This design was run with modified .lib files in place of the original ASAP7 PDK's. Gate delays, capacitances and power were changed (see the excerpt below), so these are not the results of the original ASAP7. The PDK's .lef, .gds and wire RC files are unchanged.

[src/rtl/image_proc_pkg.sv]
// Shared definitions for the image processing path: colour class codes,
// classifier FSM states and RGB332 field positions.
package image_proc_pkg;

  typedef enum logic [1:0] {
    CLS_NONE  = 2'd0,
    CLS_RED   = 2'd1,
    CLS_GREEN = 2'd2,
    CLS_BLUE  = 2'd3
  } colour_cls_t;

  typedef enum logic {
    ST_IDLE  = 1'b0,
    ST_ACCUM = 1'b1
  } state_t;

  localparam int RED_MSB   = 7;
  localparam int RED_LSB   = 5;
  localparam int GREEN_MSB = 4;
  localparam int GREEN_LSB = 2;
  localparam int BLUE_MSB  = 1;
  localparam int BLUE_LSB  = 0;

  // Blue has one bit less than red/green; replicate its MSB so all three compare on 3 bits.
  function automatic logic [2:0] expand_blue(input logic [1:0] blue);
    return {blue, blue[1]};
  endfunction

endpackage

[src/rtl/rgb332_classifier.sv]
// Strictly-largest-of-three selector. Used on pixel channels and on band/frame counts;
// any tie for the maximum yields CLS_NONE.
module rgb332_classifier
  import image_proc_pkg::*;
#(
  parameter int W = 3
) (
  input  logic [W-1:0] red,
  input  logic [W-1:0] green,
  input  logic [W-1:0] blue,
  output logic [1:0]   cls
);

  // Pick the channel that beats both others.
  always_comb begin
    cls = CLS_NONE;
    if ((red > green) && (red > blue)) begin
      cls = CLS_RED;
    end else if ((green > red) && (green > blue)) begin
      cls = CLS_GREEN;
    end else if ((blue > red) && (blue > green)) begin
      cls = CLS_BLUE;
    end else begin
      cls = CLS_NONE;
    end
  end

endmodule

[src/rtl/image_band_histogram.sv]
// Streaming RGB332 colour classifier with per-band histograms and a one-deep result register.
// Optional frame-wide dominant class enabled by IMAGE_BAND_HIST_FRAME_SUM_EN.
module image_band_histogram
  import image_proc_pkg::*;
#(
  parameter int SCREEN_WIDTH = 176,
  parameter int BAND_HEIGHT  = 6,
  parameter int NUM_BANDS    = 24,
  parameter int COUNT_W      = 11,
  parameter int ADDR_W       = 15,
  localparam int BAND_W      = (NUM_BANDS > 1) ? $clog2(NUM_BANDS) : 1
) (
  input  logic               CLK,
  input  logic               RESET,
  input  logic               FRAME_START,
  input  logic [7:0]         PIXEL_IN,
  input  logic               PIXEL_VALID,
  output logic [ADDR_W-1:0]  READ_ADDRESS_NEXT,
  output logic               BUSY,
  output logic               RESULT_VALID,
  input  logic               RESULT_READY,
  output logic [BAND_W-1:0]  RESULT_BAND,
  output logic [COUNT_W-1:0] RESULT_RED,
  output logic [COUNT_W-1:0] RESULT_GREEN,
  output logic [COUNT_W-1:0] RESULT_BLUE,
  output logic [1:0]         RESULT_DOMINANT,
  output logic               FRAME_DONE,
  output logic               OVERFLOW,
  output logic [1:0]         FRAME_DOMINANT
);

  localparam int BAND_PIX = SCREEN_WIDTH * BAND_HEIGHT;
  localparam int PIX_W    = (BAND_PIX > 1) ? $clog2(BAND_PIX) : 1;
  localparam logic [PIX_W-1:0]  PIX_LAST  = PIX_W'(BAND_PIX - 1);
  localparam logic [BAND_W-1:0] BAND_LAST = BAND_W'(NUM_BANDS - 1);

  state_t state, state_next;

  logic [PIX_W-1:0]   pix_idx, base_pix;
  logic [BAND_W-1:0]  band_idx, base_band;
  logic [ADDR_W-1:0]  base_addr;
  logic [COUNT_W-1:0] cnt_red, cnt_green, cnt_blue;
  logic [COUNT_W-1:0] nxt_red, nxt_green, nxt_blue;
  logic [2:0]         pix_blue;
  logic [1:0]         pix_cls, band_dom;
  logic               take, hit_red, hit_green, hit_blue, band_end, frame_end;

  assign pix_blue = expand_blue(PIXEL_IN[BLUE_MSB:BLUE_LSB]);

  rgb332_classifier #(.W(3)) u_pixel_cls (
    .red   (PIXEL_IN[RED_MSB:RED_LSB]),
    .green (PIXEL_IN[GREEN_MSB:GREEN_LSB]),
    .blue  (pix_blue),
    .cls   (pix_cls)
  );

  rgb332_classifier #(.W(COUNT_W)) u_band_cls (
    .red   (nxt_red),
    .green (nxt_green),
    .blue  (nxt_blue),
    .cls   (band_dom)
  );

  // FRAME_START rebases everything to zero first so a same-cycle pixel becomes pixel 0 of band 0.
  always_comb begin
    base_pix  = FRAME_START ? {PIX_W{1'b0}}   : pix_idx;
    base_band = FRAME_START ? {BAND_W{1'b0}}  : band_idx;
    base_addr = FRAME_START ? {ADDR_W{1'b0}}  : READ_ADDRESS_NEXT;
    take      = PIXEL_VALID && (FRAME_START || (state == ST_ACCUM));
    hit_red   = take && (pix_cls == CLS_RED);
    hit_green = take && (pix_cls == CLS_GREEN);
    hit_blue  = take && (pix_cls == CLS_BLUE);
    nxt_red   = (FRAME_START ? {COUNT_W{1'b0}} : cnt_red)   + {{(COUNT_W-1){1'b0}}, hit_red};
    nxt_green = (FRAME_START ? {COUNT_W{1'b0}} : cnt_green) + {{(COUNT_W-1){1'b0}}, hit_green};
    nxt_blue  = (FRAME_START ? {COUNT_W{1'b0}} : cnt_blue)  + {{(COUNT_W-1){1'b0}}, hit_blue};
    band_end  = take && (base_pix == PIX_LAST);
    frame_end = band_end && (base_band == BAND_LAST);
  end

  // State register.
  always_ff @(posedge CLK) begin
    if (RESET) begin
      state <= ST_IDLE;
    end else begin
      state <= state_next;
    end
  end

  // Next-state logic; a restart while accumulating stays in ACCUM.
  always_comb begin
    state_next = state;
    case (state)
      ST_IDLE: begin
        if (FRAME_START && !frame_end) state_next = ST_ACCUM;
        else                           state_next = ST_IDLE;
      end
      ST_ACCUM: begin
        if (frame_end) state_next = ST_IDLE;
        else           state_next = ST_ACCUM;
      end
      default: state_next = ST_IDLE;
    endcase
  end

  // Pixel/band indices, address, band accumulators and the result register.
  always_ff @(posedge CLK) begin
    if (RESET) begin
      pix_idx           <= {PIX_W{1'b0}};
      band_idx          <= {BAND_W{1'b0}};
      READ_ADDRESS_NEXT <= {ADDR_W{1'b0}};
      cnt_red           <= {COUNT_W{1'b0}};
      cnt_green         <= {COUNT_W{1'b0}};
      cnt_blue          <= {COUNT_W{1'b0}};
      BUSY              <= 1'b0;
      RESULT_VALID      <= 1'b0;
      RESULT_BAND       <= {BAND_W{1'b0}};
      RESULT_RED        <= {COUNT_W{1'b0}};
      RESULT_GREEN      <= {COUNT_W{1'b0}};
      RESULT_BLUE       <= {COUNT_W{1'b0}};
      RESULT_DOMINANT   <= 2'b00;
      FRAME_DONE        <= 1'b0;
      OVERFLOW          <= 1'b0;
    end else begin
      BUSY       <= (state_next == ST_ACCUM);
      FRAME_DONE <= frame_end;
      if (band_end) begin
        pix_idx   <= {PIX_W{1'b0}};
        band_idx  <= frame_end ? {BAND_W{1'b0}} : base_band + {{(BAND_W-1){1'b0}}, 1'b1};
        cnt_red   <= {COUNT_W{1'b0}};
        cnt_green <= {COUNT_W{1'b0}};
        cnt_blue  <= {COUNT_W{1'b0}};
      end else begin
        pix_idx   <= base_pix + {{(PIX_W-1){1'b0}}, take};
        band_idx  <= base_band;
        cnt_red   <= nxt_red;
        cnt_green <= nxt_green;
        cnt_blue  <= nxt_blue;
      end
      if (frame_end) begin
        READ_ADDRESS_NEXT <= {ADDR_W{1'b0}};
      end else begin
        READ_ADDRESS_NEXT <= base_addr + {{(ADDR_W-1){1'b0}}, take};
      end
      if (band_end) begin
        RESULT_VALID    <= 1'b1;
        RESULT_BAND     <= base_band;
        RESULT_RED      <= nxt_red;
        RESULT_GREEN    <= nxt_green;
        RESULT_BLUE     <= nxt_blue;
        RESULT_DOMINANT <= band_dom;
      end else if (RESULT_VALID && RESULT_READY) begin
        RESULT_VALID <= 1'b0;
      end else begin
        RESULT_VALID <= RESULT_VALID;
      end
      // A completion that replaces an unaccepted result is the only overflow source.
      if (band_end && RESULT_VALID && !RESULT_READY) begin
        OVERFLOW <= 1'b1;
      end else if (FRAME_START) begin
        OVERFLOW <= 1'b0;
      end else begin
        OVERFLOW <= OVERFLOW;
      end
    end
  end

`ifdef IMAGE_BAND_HIST_FRAME_SUM_EN
  logic [COUNT_W-1:0] sum_red, sum_green, sum_blue;
  logic [COUNT_W-1:0] sum_red_nxt, sum_green_nxt, sum_blue_nxt;
  logic [1:0]         frame_cls;

  // Frame-wide totals include the pixel being accepted this cycle.
  always_comb begin
    sum_red_nxt   = (FRAME_START ? {COUNT_W{1'b0}} : sum_red)   + {{(COUNT_W-1){1'b0}}, hit_red};
    sum_green_nxt = (FRAME_START ? {COUNT_W{1'b0}} : sum_green) + {{(COUNT_W-1){1'b0}}, hit_green};
    sum_blue_nxt  = (FRAME_START ? {COUNT_W{1'b0}} : sum_blue)  + {{(COUNT_W-1){1'b0}}, hit_blue};
  end

  rgb332_classifier #(.W(COUNT_W)) u_frame_cls (
    .red   (sum_red_nxt),
    .green (sum_green_nxt),
    .blue  (sum_blue_nxt),
    .cls   (frame_cls)
  );

  // Frame accumulators; the frame class is held until the next frame completes.
  always_ff @(posedge CLK) begin
    if (RESET) begin
      sum_red        <= {COUNT_W{1'b0}};
      sum_green      <= {COUNT_W{1'b0}};
      sum_blue       <= {COUNT_W{1'b0}};
      FRAME_DOMINANT <= 2'b00;
    end else if (frame_end) begin
      sum_red        <= {COUNT_W{1'b0}};
      sum_green      <= {COUNT_W{1'b0}};
      sum_blue       <= {COUNT_W{1'b0}};
      FRAME_DOMINANT <= frame_cls;
    end else begin
      sum_red        <= sum_red_nxt;
      sum_green      <= sum_green_nxt;
      sum_blue       <= sum_blue_nxt;
      FRAME_DOMINANT <= FRAME_DOMINANT;
    end
  end
`else
  assign FRAME_DOMINANT = 2'b00;
`endif

endmodule

[config.mk]
export PLATFORM = asap7
export DESIGN_NAME = image_band_histogram
export DESIGN_NICKNAME = d
export VERILOG_FILES = /design/src/rtl/image_proc_pkg.sv /design/src/rtl/rgb332_classifier.sv /design/src/rtl/image_band_histogram.sv
export SDC_FILE = /design/constraint.sdc
export NUM_CORES = 1
export LEC_CHECK = 0
export BUFFER_PORTS_ARGS = -buffer_cell BUFx4_ASAP7_75t_R
export CAP_MARGIN = 20
export CELL_PAD_IN_SITES_DETAIL_PLACEMENT = 1
export CELL_PAD_IN_SITES_GLOBAL_PLACEMENT = 2
export CORE_MARGIN = 1.2
export CORE_UTILIZATION = 30
export CORNER = TC
export CTS_CLUSTER_DIAMETER = 50
export DETAILED_ROUTE_END_ITERATION = 10
export GPL_ROUTABILITY_DRIVEN = 0
export PLACE_DENSITY = 0.75
export SKIP_CTS_REPAIR_TIMING = 1
export SYNTH_ARGS = -nofsm -noshare
export SYNTH_HDL_FRONTEND = slang
export SYNTH_SLANG_ARGS = --single-unit
export TC_NLDM_LIB_FILES = /design/modified/asap7sc7p5t_AO_RVT_TT_nldm_211120.lib /design/modified/asap7sc7p5t_INVBUF_RVT_TT_nldm_220122.lib /design/modified/asap7sc7p5t_OA_RVT_TT_nldm_211120.lib /design/modified/asap7sc7p5t_SIMPLE_RVT_TT_nldm_211120.lib /design/modified/asap7sc7p5t_SEQ_RVT_TT_nldm_220123.lib
export TNS_END_PERCENT = 50
[constraint.sdc]
# times in ps, capacitances in fF
create_clock -name CLK -period 2080 [get_ports CLK]
set_clock_uncertainty 5 [all_clocks]
set_input_delay 0 -clock CLK [delete_from_list [all_inputs] [get_ports CLK]]
set_output_delay 0 -clock CLK [all_outputs]
set_load 2 [all_outputs]
[asap7_excerpts/config.mk]
# Excerpt of asap7/config.mk
# A value set with ?= is a default, which the design's own settings replace.
export DONT_USE_CELLS          = *x1p*_ASAP7* *xp*_ASAP7*
export DONT_USE_CELLS          += SDF* ICG*
export MIN_ROUTING_LAYER       ?= M2
export MIN_CLK_ROUTING_LAYER   ?= M4
export MAX_ROUTING_LAYER       ?= M7
[asap7_excerpts/tech.lef]
# Excerpt of asap7/lef/asap7_tech_1x_201209.lef
LAYER M2
  TYPE ROUTING ;
  DIRECTION HORIZONTAL ;
  WIDTH 0.018 ;
  PITCH 0.045 0.036 ;
END M2
LAYER M3
  TYPE ROUTING ;
  DIRECTION VERTICAL ;
  PITCH 0.036 ;
  WIDTH 0.018 ;
END M3
LAYER M4
  TYPE ROUTING ;
  DIRECTION HORIZONTAL ;
  PITCH 0.048 ;
  WIDTH 0.024 ;
END M4
LAYER M5
  TYPE ROUTING ;
  DIRECTION VERTICAL ;
  PITCH 0.048 ;
  WIDTH 0.024 ;
END M5
LAYER M6
  TYPE ROUTING ;
  DIRECTION HORIZONTAL ;
  PITCH 0.064 ;
  WIDTH 0.032 ;
END M6
LAYER M7
  TYPE ROUTING ;
  DIRECTION VERTICAL ;
  PITCH 0.064 ;
  WIDTH 0.032 ;
  TYPE ROUTING ;
  DIRECTION VERTICAL ;
END M7
# Excerpt of asap7/lef/asap7sc7p5t_28_R_1x_220121a.lef
SITE asap7sc7p5t
  CLASS CORE ;
  SIZE 0.054 BY 0.270 ;
END asap7sc7p5t
[asap7_excerpts/setRC.tcl]
# Excerpt of asap7/setRC.tcl
# Resistance in kohm and capacitance in fF, per um of wire. Final timing uses extracted values instead.
set_layer_rc -layer M2 -resistance 4.62311E-02 -capacitance 1.84542E-01
set_layer_rc -layer M3 -resistance 3.63251E-02 -capacitance 1.53955E-01
set_layer_rc -layer M4 -resistance 2.03083E-02 -capacitance 1.89434E-01
set_layer_rc -layer M5 -resistance 1.93005E-02 -capacitance 1.71593E-01
set_layer_rc -layer M6 -resistance 1.18619E-02 -capacitance 1.76146E-01
set_layer_rc -layer M7 -resistance 1.25311E-02 -capacitance 1.47030E-01
set_wire_rc -signal -resistance 3.23151E-02 -capacitance 1.73323E-01
set_wire_rc -clock -resistance 5.13971E-02 -capacitance 1.44549E-01
[asap7_excerpts/modified/cells.lib]
/* modified .lib: these are not the original PDK's values */
/* Excerpt of the modified library that the flow read. It holds, for a selection of cell families,
   the type with the most instances after synthesis of the first run. It also covers part of the
   worst setup path after synthesis of the first run. Some of that path's arcs have their delay
   table, with only the index points near the path's slews and loads. Where several tables fit an
   arc's edges, the slowest sets its delay; tables that set no delay on this path are left out.
   Further tables are examples, with their first few index points only. Units and nominal
   conditions, the same in each file, are given once. Other cells, attributes and tables are
   omitted. */
/* /design/modified/asap7sc7p5t_AO_RVT_TT_nldm_211120.lib (modified) */
library (asap7sc7p5t_AO_RVT_TT_nldm_211120) {
  delay_model : table_lookup;
  capacitive_load_unit (1,ff);
  leakage_power_unit : "1pW";
  time_unit : "1ps";
  voltage_unit : "1V";
  nom_voltage : 0.7;
  lu_table_template (delay_template_7x7_x1) {
    variable_1 : input_net_transition;
    variable_2 : total_output_net_capacitance;
  }
  cell (AO21x1_ASAP7_75t_R) {
    area : 0.08748;
    leakage_power () {
      value : 107.986;
    }
    pin (Y) {
      direction : output;
      function : "(A1 * A2) + (B)";
      max_capacitance : 46.08;
      timing () {
        related_pin : "A1";
        timing_sense : positive_unate;
        timing_type : combinational;
        cell_fall (delay_template_7x7_x1) {
          index_1 ("20, 40, 80");
          index_2 ("0.72, 1.44, 2.88");
          values ( \
            "25.6487, 28.8301, 34.3656", \
            "31.4156, 34.7053, 40.316", \
            "39.2967, 42.7258, 48.4295" \
          );
        }
      }
    }
    pin (A1) {
      direction : input;
      capacitance : 0.494862;
    }
    pin (A2) {
      direction : input;
      capacitance : 0.507318;
    }
    pin (B) {
      direction : input;
      capacitance : 0.507956;
    }
  }
}
/* /design/modified/asap7sc7p5t_INVBUF_RVT_TT_nldm_220122.lib (modified) */
library (asap7sc7p5t_INVBUF_RVT_TT_nldm_211120) {
  lu_table_template (delay_template_7x7_x1) {
    variable_1 : input_net_transition;
    variable_2 : total_output_net_capacitance;
  }
  cell (BUFx2_ASAP7_75t_R) {
    area : 0.0729;
    leakage_power () {
      value : 167.804;
    }
    pin (Y) {
      direction : output;
      function : "A";
      max_capacitance : 92.16;
    }
    pin (A) {
      direction : input;
      capacitance : 0.480851;
    }
  }
  cell (BUFx3_ASAP7_75t_R) {
    area : 0.08748;
    pin (Y) {
      direction : output;
      function : "A";
      max_capacitance : 92.16;
      timing () {
        related_pin : "A";
        timing_sense : positive_unate;
        timing_type : combinational;
        cell_fall (delay_template_7x7_x1) {
          index_1 ("10, 20, 40");
          index_2 ("1.44, 2.88, 5.76");
          values ( \
            "24.9327, 27.9703, 33.0801", \
            "29.9506, 32.9615, 38.043", \
            "38.3909, 41.5583, 46.8083" \
          );
        }
      }
    }
    pin (A) {
      direction : input;
      capacitance : 0.566631;
    }
  }
  cell (INVx1_ASAP7_75t_R) {
    area : 0.04374;
    leakage_power () {
      value : 49.624;
    }
    pin (Y) {
      direction : output;
      function : "!A";
      max_capacitance : 46.08;
      timing () {
        related_pin : "A";
        timing_sense : negative_unate;
        timing_type : combinational;
        cell_rise (delay_template_7x7_x1) {
          index_1 ("5, 10");
          index_2 ("0.72, 1.44");
          values ( \
            "12.7782, 18.2063", \
            "16.0938, 21.4894" \
          );
        }
      }
    }
    pin (A) {
      direction : input;
      capacitance : 0.613729;
    }
  }
}
/* /design/modified/asap7sc7p5t_OA_RVT_TT_nldm_211120.lib (modified) */
library (asap7sc7p5t_OA_RVT_TT_nldm_211120) {
  lu_table_template (delay_template_7x7_x1) {
    variable_1 : input_net_transition;
    variable_2 : total_output_net_capacitance;
  }
  power_lut_template (power_template_7x7_x1) {
    variable_1 : input_transition_time;
    variable_2 : total_output_net_capacitance;
  }
  cell (OA211x2_ASAP7_75t_R) {
    area : 0.11664;
    leakage_power () {
      value : 133.095;
    }
    pin (Y) {
      direction : output;
      function : "(A1 * B * C) + (A2 * B * C)";
      max_capacitance : 92.16;
      timing () {
        related_pin : "A1";
        timing_sense : positive_unate;
        timing_type : combinational;
        cell_rise (delay_template_7x7_x1) {
          index_1 ("5, 10, 20");
          index_2 ("1.44, 2.88, 5.76");
          values ( \
            "29.4356, 34.1201, 41.9414", \
            "31.0122, 35.7026, 43.5146", \
            "34.4753, 39.1487, 46.9377" \
          );
        }
      }
      internal_power () {
        related_pin : "C";
        when : "(!A1 * A2 * B)";
        rise_power (power_template_7x7_x1) {
          index_1 ("5, 10, 20");
          index_2 ("1.44, 2.88, 5.76");
          values ( \
            "0.145961, 0.150755, 0.156881", \
            "0.144432, 0.149334, 0.155881", \
            "0.143343, 0.14787, 0.154022" \
          );
        }
      }
    }
    pin (A1) {
      direction : input;
      capacitance : 0.541782;
    }
    pin (A2) {
      direction : input;
      capacitance : 0.573768;
    }
    pin (B) {
      direction : input;
      capacitance : 0.437131;
    }
    pin (C) {
      direction : input;
      capacitance : 0.448944;
    }
  }
}
/* /design/modified/asap7sc7p5t_SIMPLE_RVT_TT_nldm_211120.lib (modified) */
library (asap7sc7p5t_SIMPLE_RVT_TT_nldm_211120) {
  lu_table_template (delay_template_7x7_x1) {
    variable_1 : input_net_transition;
    variable_2 : total_output_net_capacitance;
  }
  power_lut_template (power_template_7x7_x1) {
    variable_1 : input_transition_time;
    variable_2 : total_output_net_capacitance;
  }
  cell (AND2x4_ASAP7_75t_R) {
    area : 0.1458;
    pin (Y) {
      direction : output;
      function : "(A * B)";
      max_capacitance : 184.32;
      timing () {
        related_pin : "B";
        timing_sense : positive_unate;
        timing_type : combinational;
        cell_rise (delay_template_7x7_x1) {
          index_1 ("10, 20, 40");
          index_2 ("2.88, 5.76");
          values ( \
            "31.6809, 37.3018", \
            "36.702, 42.3087", \
            "44.388, 50.135" \
          );
        }
      }
    }
    pin (A) {
      direction : input;
      capacitance : 0.787571;
    }
    pin (B) {
      direction : input;
      capacitance : 0.759541;
    }
  }
  cell (AND3x1_ASAP7_75t_R) {
    area : 0.08748;
    leakage_power () {
      value : 88.6688;
    }
    pin (Y) {
      direction : output;
      function : "(A * B * C)";
      max_capacitance : 46.08;
    }
    pin (A) {
      direction : input;
      capacitance : 0.454111;
    }
    pin (B) {
      direction : input;
      capacitance : 0.425822;
    }
    pin (C) {
      direction : input;
      capacitance : 0.425263;
    }
  }
  cell (MAJx2_ASAP7_75t_R) {
    area : 0.13122;
    leakage_power () {
      value : 143.548;
    }
    pin (Y) {
      direction : output;
      function : "(A * B) + (A * C) + (B * C)";
      max_capacitance : 92.16;
      timing () {
        related_pin : "A";
        timing_sense : positive_unate;
        timing_type : combinational;
        cell_rise (delay_template_7x7_x1) {
          index_1 ("5, 10");
          index_2 ("1.44, 2.88, 5.76");
          values ( \
            "33.8001, 39.7978, 49.9815", \
            "36.1009, 42.0867, 52.2699" \
          );
        }
      }
    }
    pin (A) {
      direction : input;
      capacitance : 0.507975;
    }
    pin (B) {
      direction : input;
      capacitance : 0.958553;
    }
    pin (C) {
      direction : input;
      capacitance : 0.815159;
    }
  }
  cell (NAND2x1_ASAP7_75t_R) {
    area : 0.08748;
    leakage_power () {
      value : 127.73;
    }
    pin (Y) {
      direction : output;
      function : "(!A) + (!B)";
      max_capacitance : 46.08;
      timing () {
        related_pin : "A";
        timing_sense : negative_unate;
        timing_type : combinational;
        cell_rise (delay_template_7x7_x1) {
          index_1 ("5, 10, 20");
          index_2 ("0.72, 1.44, 2.88");
          values ( \
            "19.0939, 24.548, 35.186", \
            "22.2502, 27.8834, 38.4858", \
            "28.9813, 34.5083, 45.2421" \
          );
        }
      }
    }
    pin (A) {
      direction : input;
      capacitance : 0.940674;
    }
    pin (B) {
      direction : input;
      capacitance : 0.940814;
    }
  }
  cell (NOR2x1_ASAP7_75t_R) {
    area : 0.08748;
    leakage_power () {
      value : 64.8296;
    }
    pin (Y) {
      direction : output;
      function : "(!A * !B)";
      max_capacitance : 46.08;
      timing () {
        related_pin : "A";
        timing_sense : negative_unate;
        timing_type : combinational;
        cell_rise (delay_template_7x7_x1) {
          index_1 ("5, 10");
          index_2 ("0.72, 1.44, 2.88");
          values ( \
            "9.4011, 12.243, 17.8417", \
            "10.9242, 13.7885, 19.4163" \
          );
        }
      }
    }
    pin (A) {
      direction : input;
      capacitance : 0.811102;
    }
    pin (B) {
      direction : input;
      capacitance : 0.823916;
    }
  }
  cell (OR2x2_ASAP7_75t_R) {
    area : 0.08748;
    leakage_power () {
      value : 135.167;
    }
    pin (Y) {
      direction : output;
      function : "(A) + (B)";
      max_capacitance : 92.16;
      timing () {
        related_pin : "B";
        timing_sense : positive_unate;
        timing_type : combinational;
        cell_fall (delay_template_7x7_x1) {
          index_1 ("20, 40");
          index_2 ("1.44, 2.88");
          values ( \
            "49.9987, 56.2654", \
            "60.877, 67.2377" \
          );
        }
      }
    }
    pin (A) {
      direction : input;
      capacitance : 0.532053;
    }
    pin (B) {
      direction : input;
      capacitance : 0.546802;
    }
  }
  cell (TIELOx1_ASAP7_75t_R) {
    area : 0.04374;
    leakage_power () {
      value : 1.67215;
    }
    pin (L) {
      direction : output;
      function : "0";
    }
  }
  cell (XNOR2x2_ASAP7_75t_R) {
    area : 0.16038;
    leakage_power () {
      value : 215.249;
    }
    pin (Y) {
      direction : output;
      function : "(A * B) + (!A * !B)";
      max_capacitance : 92.16;
      timing () {
        related_pin : "B";
        timing_sense : negative_unate;
        timing_type : combinational;
        when : "!A";
        cell_rise (delay_template_7x7_x1) {
          index_1 ("20, 40, 80");
          index_2 ("1.44, 2.88");
          values ( \
            "45.8111, 50.4384", \
            "52.7366, 57.3597", \
            "62.3085, 66.942" \
          );
        }
      }
      internal_power () {
        related_pin : "B";
        when : "!A";
        rise_power (power_template_7x7_x1) {
          index_1 ("5, 10");
          index_2 ("1.44, 2.88, 5.76");
          values ( \
            "0.509279, 0.51743, 0.52544", \
            "0.505161, 0.512975, 0.520692" \
          );
        }
      }
    }
    pin (A) {
      direction : input;
      capacitance : 0.855936;
    }
    pin (B) {
      direction : input;
      capacitance : 0.827506;
    }
  }
}
/* /design/modified/asap7sc7p5t_SEQ_RVT_TT_nldm_220123.lib (modified) */
library (asap7sc7p5t_SEQ_RVT_TT_nldm_220123) {
  lu_table_template (delay_template_7x7) {
    variable_1 : input_net_transition;
    variable_2 : total_output_net_capacitance;
  }
  power_lut_template (passive_power_template_7x1) {
    variable_1 : input_transition_time;
  }
  cell (DFFHQNx1_ASAP7_75t_R) {
    area : 0.2916;
    leakage_power () {
      value : 310.145;
    }
    pin (QN) {
      direction : output;
      function : "IQN";
      max_capacitance : 46.08;
      timing () {
        related_pin : "CLK";
        timing_sense : non_unate;
        timing_type : rising_edge;
        cell_fall (delay_template_7x7) {
          index_1 ("5, 10");
          index_2 ("0.72, 1.44, 2.88, 5.76");
          values ( \
            "57.1996, 63.7927, 74.2706, 89.9277", \
            "59.3905, 65.9818, 76.4607, 92.1183" \
          );
        }
      }
    }
    pin (CLK) {
      direction : input;
      capacitance : 0.479483;
      internal_power () {
        when : "(!D * !QN)";
        fall_power (passive_power_template_7x1) {
          index_1 ("5, 10, 20");
          values ( \
            "0.734511, 0.730118, 0.722568" \
          );
        }
      }
    }
    pin (D) {
      direction : input;
      capacitance : 0.56441;
    }
    ff (IQN,IQNN) {
      clocked_on : "CLK";
      next_state : "!D";
    }
  }
}
The following results are with the modified .lib, not the original.
Cells and area after synthesis of the first run, for the excerpt's cell types
- instances and area (cell ; count ; area (um^2)):
    DFFHQNx1 ; 108 ; 31.493
    INVx1 ; 96 ; 4.199
    AND3x1 ; 55 ; 4.811
    NAND2x1 ; 54 ; 4.724
    BUFx2 ; 47 ; 3.426
    NOR2x1 ; 46 ; 4.024
    OA211x2 ; 45 ; 5.249
    XNOR2x2 ; 43 ; 6.896
    OR2x2 ; 38 ; 3.324
    AO21x1 ; 31 ; 2.712
    MAJx2 ; 8 ; 1.050
    AND2x4 ; 1 ; 0.146
    BUFx3 ; 1 ; 0.087
    TIELOx1 ; 1 ; 0.044
    types not in the excerpt (28) ; 240 ; 28.081
    total ; 814 ; 100.267

Worst setup path after synthesis of the first run, arc by arc
Ideal clock, no wire load.
- kind: register to register
- clock arrival at the launching flip-flop: 0.0 ps
- arcs (cell ; pins ; edges ; input transition (ps) ; fanout ; load capacitance (fF) ; cell delay (ps)):
    DFFHQNx1 ; CLK to QN ; rise to fall ; 0.0 ; 4 ; 2.34 ; 68.2
    AO21x1 ; A1 to Y ; fall to fall ; 39.4 ; 1 ; 0.57 ; 30.5
    BUFx3 ; A to Y ; fall to fall ; 10.2 ; 8 ; 4.79 ; 31.4
    OR3x1 ; C to Y ; fall to fall ; 20.9 ; 3 ; 1.90 ; 67.4
    OR2x2 ; B to Y ; fall to fall ; 37.0 ; 4 ; 2.48 ; 63.8
    OR3x1 ; C to Y ; fall to fall ; 28.0 ; 3 ; 1.73 ; 68.5
    OR3x1 ; C to Y ; fall to fall ; 35.4 ; 2 ; 1.32 ; 67.7
    OR3x1 ; C to Y ; fall to fall ; 29.8 ; 3 ; 2.01 ; 71.3
    OR3x2 ; C to Y ; fall to fall ; 38.2 ; 6 ; 4.02 ; 88.8
    OR5x1 ; E to Y ; fall to fall ; 43.2 ; 3 ; 2.49 ; 113.3
    OR3x1 ; C to Y ; fall to fall ; 53.6 ; 2 ; 1.15 ; 71.1
    XNOR2x2 ; B to Y ; fall to rise ; 28.8 ; 1 ; 0.76 ; 46.7
    AND2x4 ; B to Y ; rise to rise ; 14.7 ; 1 ; 0.56 ; 29.5
- data arrival time: 818.3 ps
- data required time: 2049.5 ps
- path slack: 1231.2 ps

The following results are with the modified .lib, not the original.
==> results by group, run 1 <==
Outcome
  • Run status: finished clean

Pwr
  • Sequential share of power: 0.625
  • Clk pwr share: 0.293
  • Comb pwr share: 0.083
  • Power per Cell Area: 1128 mW/mm^2
  • Worst VDD drop: 0.3958 mV
  • Sw frac: 0.2369
  • Internal: 0.00009559 W
  • Switching pwr: 0.00002971 W
  • Static leakage: 122.2 nW

Clock tree
  • TritonCTS clock tree: built
  • CTS Sinks: 108
  • Root Driver: BUFx4
  • Reg clk slew, reported paths: 45 ps
  • H-tree levels: 3
  • CTS Buf Count: 9
  • Clock Latency Late Sink: 97 ps
  • Clk buf depth: 2

Drt
  • Residual DRC count: 0
  • Final wirelength: 2340 um
  • Drt via density: 7.247
  • WL/cell: 2.331 um
  • M4 WL: 107 um
  • Final ANT Viol Nets: 0
  • DRT Pass-1 Iters: 4
  • DR iter-0 viols: 176
  • M2 wire length: 1165 um
  • Vias: 7276
  • M3 wire length: 1038 um
  • Top sig layer: M5

Synthesis
  • Synth Instances: 814
  • #FFs+latches synth: 108
  • Fraction of registers with async set/reset: 0
  • Synth Warn #: 1
  • Yosys cell types: 42
  • Synth area leaders: DFFHQNx1 31%, XNOR2x2 6.9%, OA211x2 5.2%
  • Top-area cell type share of the netlist area: 0.3141
  • Post-synthesis cell area: 100.3 sq um
  • Post-Syn Area per Cell: 0.1232 sq um
  • Cell taking the most area after synthesis: DFFHQNx1
  • Post-synth top flop: DFFHQNx1
  • Sequential area share after synthesis: 0.3141
  • Most frequent cells after synthesis: 108 x DFFHQNx1, 96 x INVx1, 55 x AND3x1
  • Most common cell in the synthesized netlist: DFFHQNx1

Timing
  • Fin. Hold Viols: 0
  • Max Clk Rate: 1.121 GHz
  • Setup violations, final: 0
  • RSZ-0062 raised after global routing: false
  • Final worst path period share: 0.4289
  • Final setup TNS: 0 ps
  • Slew HR: 0.3749
  • Worst slew pin tran: 200.0 ps
  • WHS: 4.257 ps
  • Post-route minimum period: 892.2 ps
  • Slew Viols, Final: 0

Placement
  • Detail Placement HPWL: 1755 um
  • Port bufs: 71
  • Cell Area, Placed: 108.3 sq um

Die
  • Initial Util: 0.3046
  • DIE AREA: 427.7 sq um
  • Row count: 67
  • Core box area: 329.2 sq um
  • Die height: 20.68 um
  • Die W: 20.68 um
  • Number of I/O pins: 74

Critical path
  • Crit path DAT: 970 ps
  • Crit Path Category: in -> reg
  • Worst endpoint required time: 2158 ps
  • Slowest cell on crit path: OR5x1
  • Worst path cell trace: BUFx2 -> BUFx4 -> INVx4 -> AO21x1 -> OR3x1 -> OR2x2 -> OR3x1 -> OR3x1 -> OR3x1 -> OR3x2 -> OR5x1 -> OR3x1 -> XNOR2x2 -> AND2x4
  • Worst setup EP type: flip-flop
  • Max stage delay on crit path: 116 ps
  • Crit Path Max Fanout: 43
  • Top cell by count, worst path: OR3x1
  • CP Launch Type: input port

Cells and area
  • Design area: 111.2 sq um
  • NumNets Final: 878
  • Ant. Diodes: 0
  • Ratio of cells with drive above 1 in the final layout: 0.3805
  • Area growth, synth to finish: 10.89%
  • FILL cells: 1907

Run
  • MaxCap Viol Count: 0

Global routing
  • First-pass GRT wire length: 3565 um
  • Number of global-route vias before repair: 6638
  • Largest net degree at the start of global routing: 47
  • Gr usage total: 0.06450
  • Total grt overflow: 0

Hold path
  • Worst Hold Class: in -> reg
cell usage in the layout (no fill, tap or decap), types with 5 or more instances in the layout:
cell type	netlist	final
OR3x1	37	37
DFFHQNx1	108	108
AND3x1	55	55
AOI21x1	12	12
INVx1	96	95
AND4x1	6	6
AO21x1	31	31
NOR3x1	5	5
OR4x1	24	24
OAI21x1	16	16
AND2x2	41	41
BUFx2	47	13
OA31x2	6	6
OA21x2	21	21
OR2x2	38	38
NAND2x1	54	54
BUFx4	0	80
AO31x2	7	7
OA211x2	45	45
AND5x1	11	11
OR5x1	14	14
NOR2x1	46	46
BUFx3	1	5
XOR2x2	9	9
XNOR2x2	43	43
MAJx2	8	8
per-stage QoR:
stage	power (W)	std cells	utilization	setup WS, ps
2_1_floorplan	0.00009068	815	-	1231
3_3_place_gp	0.00009207	976	0.3288	1117
3_5_place_dp	0.00009212	976	0.3288	1106
4_1_cts	0.0001260	992	0.3351	1192
5_1_grt	0.0001286	1004	0.3377	1169
6_report	0.0001254	1004	0.3377	1188
per-layer routing:
layer | GRT usage | up-vias
M3 | 0.1197 | 237
M7 | 0 | -
M2 | 0.1682 | 4102
M6 | 0 | 0
M5 | 0.01161 | 0
M1 | - | 2900
M4 | 0.01431 | 37
worst max-delay path, delay by kind of cell:
| kind | cells | cell delay [ps] |
|---|---|---|
| buffers and inverters | 3 | 171 |
| AOI/OAI and AO/OA | 1 | 58 |
| xor gates and xnor gates | 1 | 49 |
| and+or+nand+nor | 9 | 683 |
cells by family after synthesis:
logic type,synth area share
AND/OR/NAND/NOR,0.3113
AO/OA/AOI/OAI,0.2013
buffers and inverters,0.07925
flip-flops,0.3141
XOR/XNOR,0.08318
adder cells (fa/ha/maj),0.01047
other,0.0004362
power groups by stage:
| stage | clock network, W | registers (W) | logic, W |
|---|---|---|---|
| 3_5_place_dp | 0 | 0.0000820 | 0.0000101 |
| 6_report | 0.0000367 | 0.0000783 | 0.0000104 |
| 2_1_floorplan | 0 | 0.0000820 | 0.00000865 |
| 3_3_place_gp | 0 | 0.0000820 | 0.0000100 |
| 5_1_grt | 0.0000393 | 0.0000784 | 0.0000110 |
| 4_1_cts | 0.0000376 | 0.0000783 | 0.0000101 |
layout make-up:
cell class	instances	area, sq um	area share
Inverter	97	4.301	0.03868
Clock buffer	10	0.9914	0.008917
Tap cell	134	3.907	0.03514
Sequential cell	108	31.49	0.2832
Tie cell	2	0.08748	0.0007868
Timing Repair Buffer	88	8.558	0.07697
Multi-Input combinational cell	559	60.78	0.5467
Clock inverter	6	1.064	0.009573
final timing paths:
| kind | from | end | slack (ps) | cells past startpoint |
|---|---|---|---|---|
| min | FRAME_START | BUSY | 4 | 3 |
| max reg2reg | BUSY | READ_ADDRESS_NEXT[14] | 1190 | 11 |
| min reg2reg | RESULT_BAND[1] | RESULT_BAND[1] | 80 | 2 |
| max | FRAME_START | READ_ADDRESS_NEXT[14] | 1188 | 14 |
registers in the layout, indices dropped and copies added (netlist names), 2 cells and up:
| name | count |
|---|---|
| band_idx | 5 |
| READ_ADDRESS_NEXT | 15 |
| RESULT_GREEN | 11 |
| RESULT_BAND | 5 |
| cnt_blue | 11 |
| RESULT_DOMINANT | 2 |
| RESULT_RED | 11 |
| cnt_red | 11 |
| RESULT_BLUE | 11 |
| cnt_green | 11 |
| pix_idx | 11 |
No activity file was read; power rests on OpenSTA's default activity.
==> inputs of run 2 (changes only) <==
- clock period: 2080 -> 900 ps (I/O delays scaled with it)
The following results are with the modified .lib, not the original.
==> run 2 against run 1 <==
Against the previous run:
- highest routed layer unchanged
- first-iteration DRC count shrank 34%
- setup slack worse by 1100 ps
- final cell count rose by 0.50%
- clock power up 130%
- routed wire length is 0.73% lower
- critical path depth fell by 3
- design area grew 0.68%
- combinational power up 130%
- clock-buffer cell count fell by 1
- die area unchanged
==> results by group, run 2 (same netlist as run 1, synthesis figures left out) <==
Outcome
  • Run status: finished clean

Placement
  • Detail Placement HPWL: 1756 um
  • Post-placement cell count: 981
  • Port bufs: 71

Drt
  • WL/cell: 2.302 um
  • Drt via density: 7.283
  • DR iter-0 viols: 117
  • Vias: 7349
  • Final ANT Viol Nets: 0
  • DRT Pass-1 Iters: 3
  • Residual DRC count: 0
  • Final wirelength: 2323 um

Die
  • Die W: 20.68 um
  • Initial Util: 0.3046
  • Row count: 67
  • Die height: 20.68 um
  • DIE AREA: 427.7 sq um
  • Number of I/O pins: 74
  • Core box area: 329.2 sq um

Hold path
  • WHS Path Cells: 4
  • HP Start: FRAME_START
  • Worst Hold Class: in -> reg
  • WHS Endpoint: BUSY

Cells and area
  • Ratio of cells with drive above 1 in the final layout: 0.3840
  • Commonest cells after routing, fill and taps aside: 108 x DFFHQNx1, 95 x INVx1, 80 x BUFx4
  • Ant. Diodes: 0
  • Final cell count without fillers: 1009
  • NumNets Final: 884
  • Number of flip-flops in the largest register: 15
  • Largest reg by FF count: READ_ADDRESS_NEXT
  • Most common cell after layout, fill and taps aside: DFFHQNx1
  • Area growth, synth to finish: 11.65%
  • Core Util, Final: 0.3401

Timing
  • Worst slew pin tran: 188.9 ps
  • Fin. Hold Viols: 0
  • Final setup TNS: 0 ps
  • Max Clk Rate: 1.176 GHz
  • Slew Viols, Final: 0
  • Slew HR: 0.4096
  • RSZ-0062 raised after global routing: false
  • Post-route minimum period: 850.2 ps
  • Setup violations, final: 0
  • Final worst path period share: 0.9447

Clock tree
  • Clk buf depth: 2
  • Root Driver: BUFx4
  • CTS Sinks: 108
  • CTS Buf Count: 9
  • Clock Latency Late Sink: 97 ps
  • Reg clk slew, reported paths: 45 ps
  • TritonCTS clock tree: built
  • H-tree levels: 3

Pwr
  • Power per Cell Area: 2584 mW/mm^2
  • Static leakage: 123.3 nW
  • Worst VDD drop: 0.8256 mV

Global routing
  • Number of global-route vias before repair: 6663
  • Largest net degree at the start of global routing: 67
  • Gr usage total: 0.06406
  • First-pass GRT wire length: 3553 um
  • Total grt overflow: 0

Critical path
  • Crit Path Max Fanout: 6
  • Crit Path Category: reg -> reg
  • CP Launch Type: flip-flop
  • RR Endpoint: READ_ADDRESS_NEXT[14]
  • Crit path DAT: 931 ps
  • Reg2Reg Setup Slack: 50 ps
  • Worst R2R Start: BUSY
  • Worst endpoint required time: 981 ps
  • Worst setup EP type: flip-flop
  • Worst reg2reg path depth: 11

Run
  • MaxCap Viol Count: 0
[run 2: cell types whose count changed in the layout (fill, tap and decap cells not counted)]
cell,before,now
BUFx3,5,8
CKINVDCx10,1,0
INVx6,1,0
CKINVDCx8,0,1
BUFx6f,0,2
INVx5,1,2
INVx3,0,1
INVx4,3,1
CKINVDCx6p67,0,1
[run 2: critical path, stage by stage (launching register included)]
cell and delay, ps:
DFFHQNx1 89, AO21x1 36, OR3x1 67, OR2x2 67
OR3x1 71, OR3x1 70, OR3x1 74, OR3x2 93
OR5x1 116, OR3x1 73, XNOR2x2 48, AND2x4 30
[run 2: area by class of cell]
cell class / count / area [sq um]
clock inverters: 6 / 1.268
flip-flops and latches: 108 / 31.49
repair buffers: 94 / 9.185
clock buffers: 9 / 0.9185
inverters: 97 / 4.301
tie cells: 2 / 0.08748
multi-input cells: 559 / 60.78
fillers: 1880 / 217.3
well taps: 134 / 3.907
[run 2: how the worst max path moves through the flow]
stage	cells after the start	to	slack, ps	from
final	11	READ_ADDRESS_NEXT[14]	50	BUSY
after global routing	11	READ_ADDRESS_NEXT[14]	27	BUSY
after CTS	11	READ_ADDRESS_NEXT[14]	47	BUSY
after detailed placement	11	READ_ADDRESS_NEXT[14]	49	BUSY
after global placement	11	READ_ADDRESS_NEXT[14]	54	BUSY
after floorplan	12	READ_ADDRESS_NEXT[14]	51	BUSY
[run 2: metal layers]
metal	wire [um]	share of wire	GRT usage
M2	1109	0.48	0.1659
M3	1049	0.45	0.1201
M4	129	0.056	0.01224
M5	35	0.015	0.01339
M6	0	0	0
M7	0	0	0
[run 2: report_power, final]
part / switching [W] / total (W) / internal (W) / leakage, nW
clock: 0.0000542 / 0.0000838 / 0.0000296 / 2.16
sequential: 0.000000431 / 0.000181 / 0.000181 / 31.9
combinational: 0.0000143 / 0.0000244 / 0.0000101 / 89.3
total: 0.0000689 / 0.000289 / 0.000220 / 123
[run 2: through the flow]
| step | total power (W) | hold WS, ps | area (sq um) | setup slack (ps) |
|---|---|---|---|---|
| 2_1_floorplan | 0.0002094 | 9.768 | 100.3 | 51.19 |
| 5_1_grt | 0.0002961 | 6.277 | 111.9 | 27.37 |
| 6_report | 0.0002892 | 9.058 | 111.9 | 49.80 |
| 3_5_place_dp | 0.0002133 | 32.12 | 108.8 | 49.19 |
| 4_1_cts | 0.0002899 | -85.35 | 111.0 | 47.02 |
| 3_3_place_gp | 0.0002132 | 31.61 | 108.8 | 53.88 |
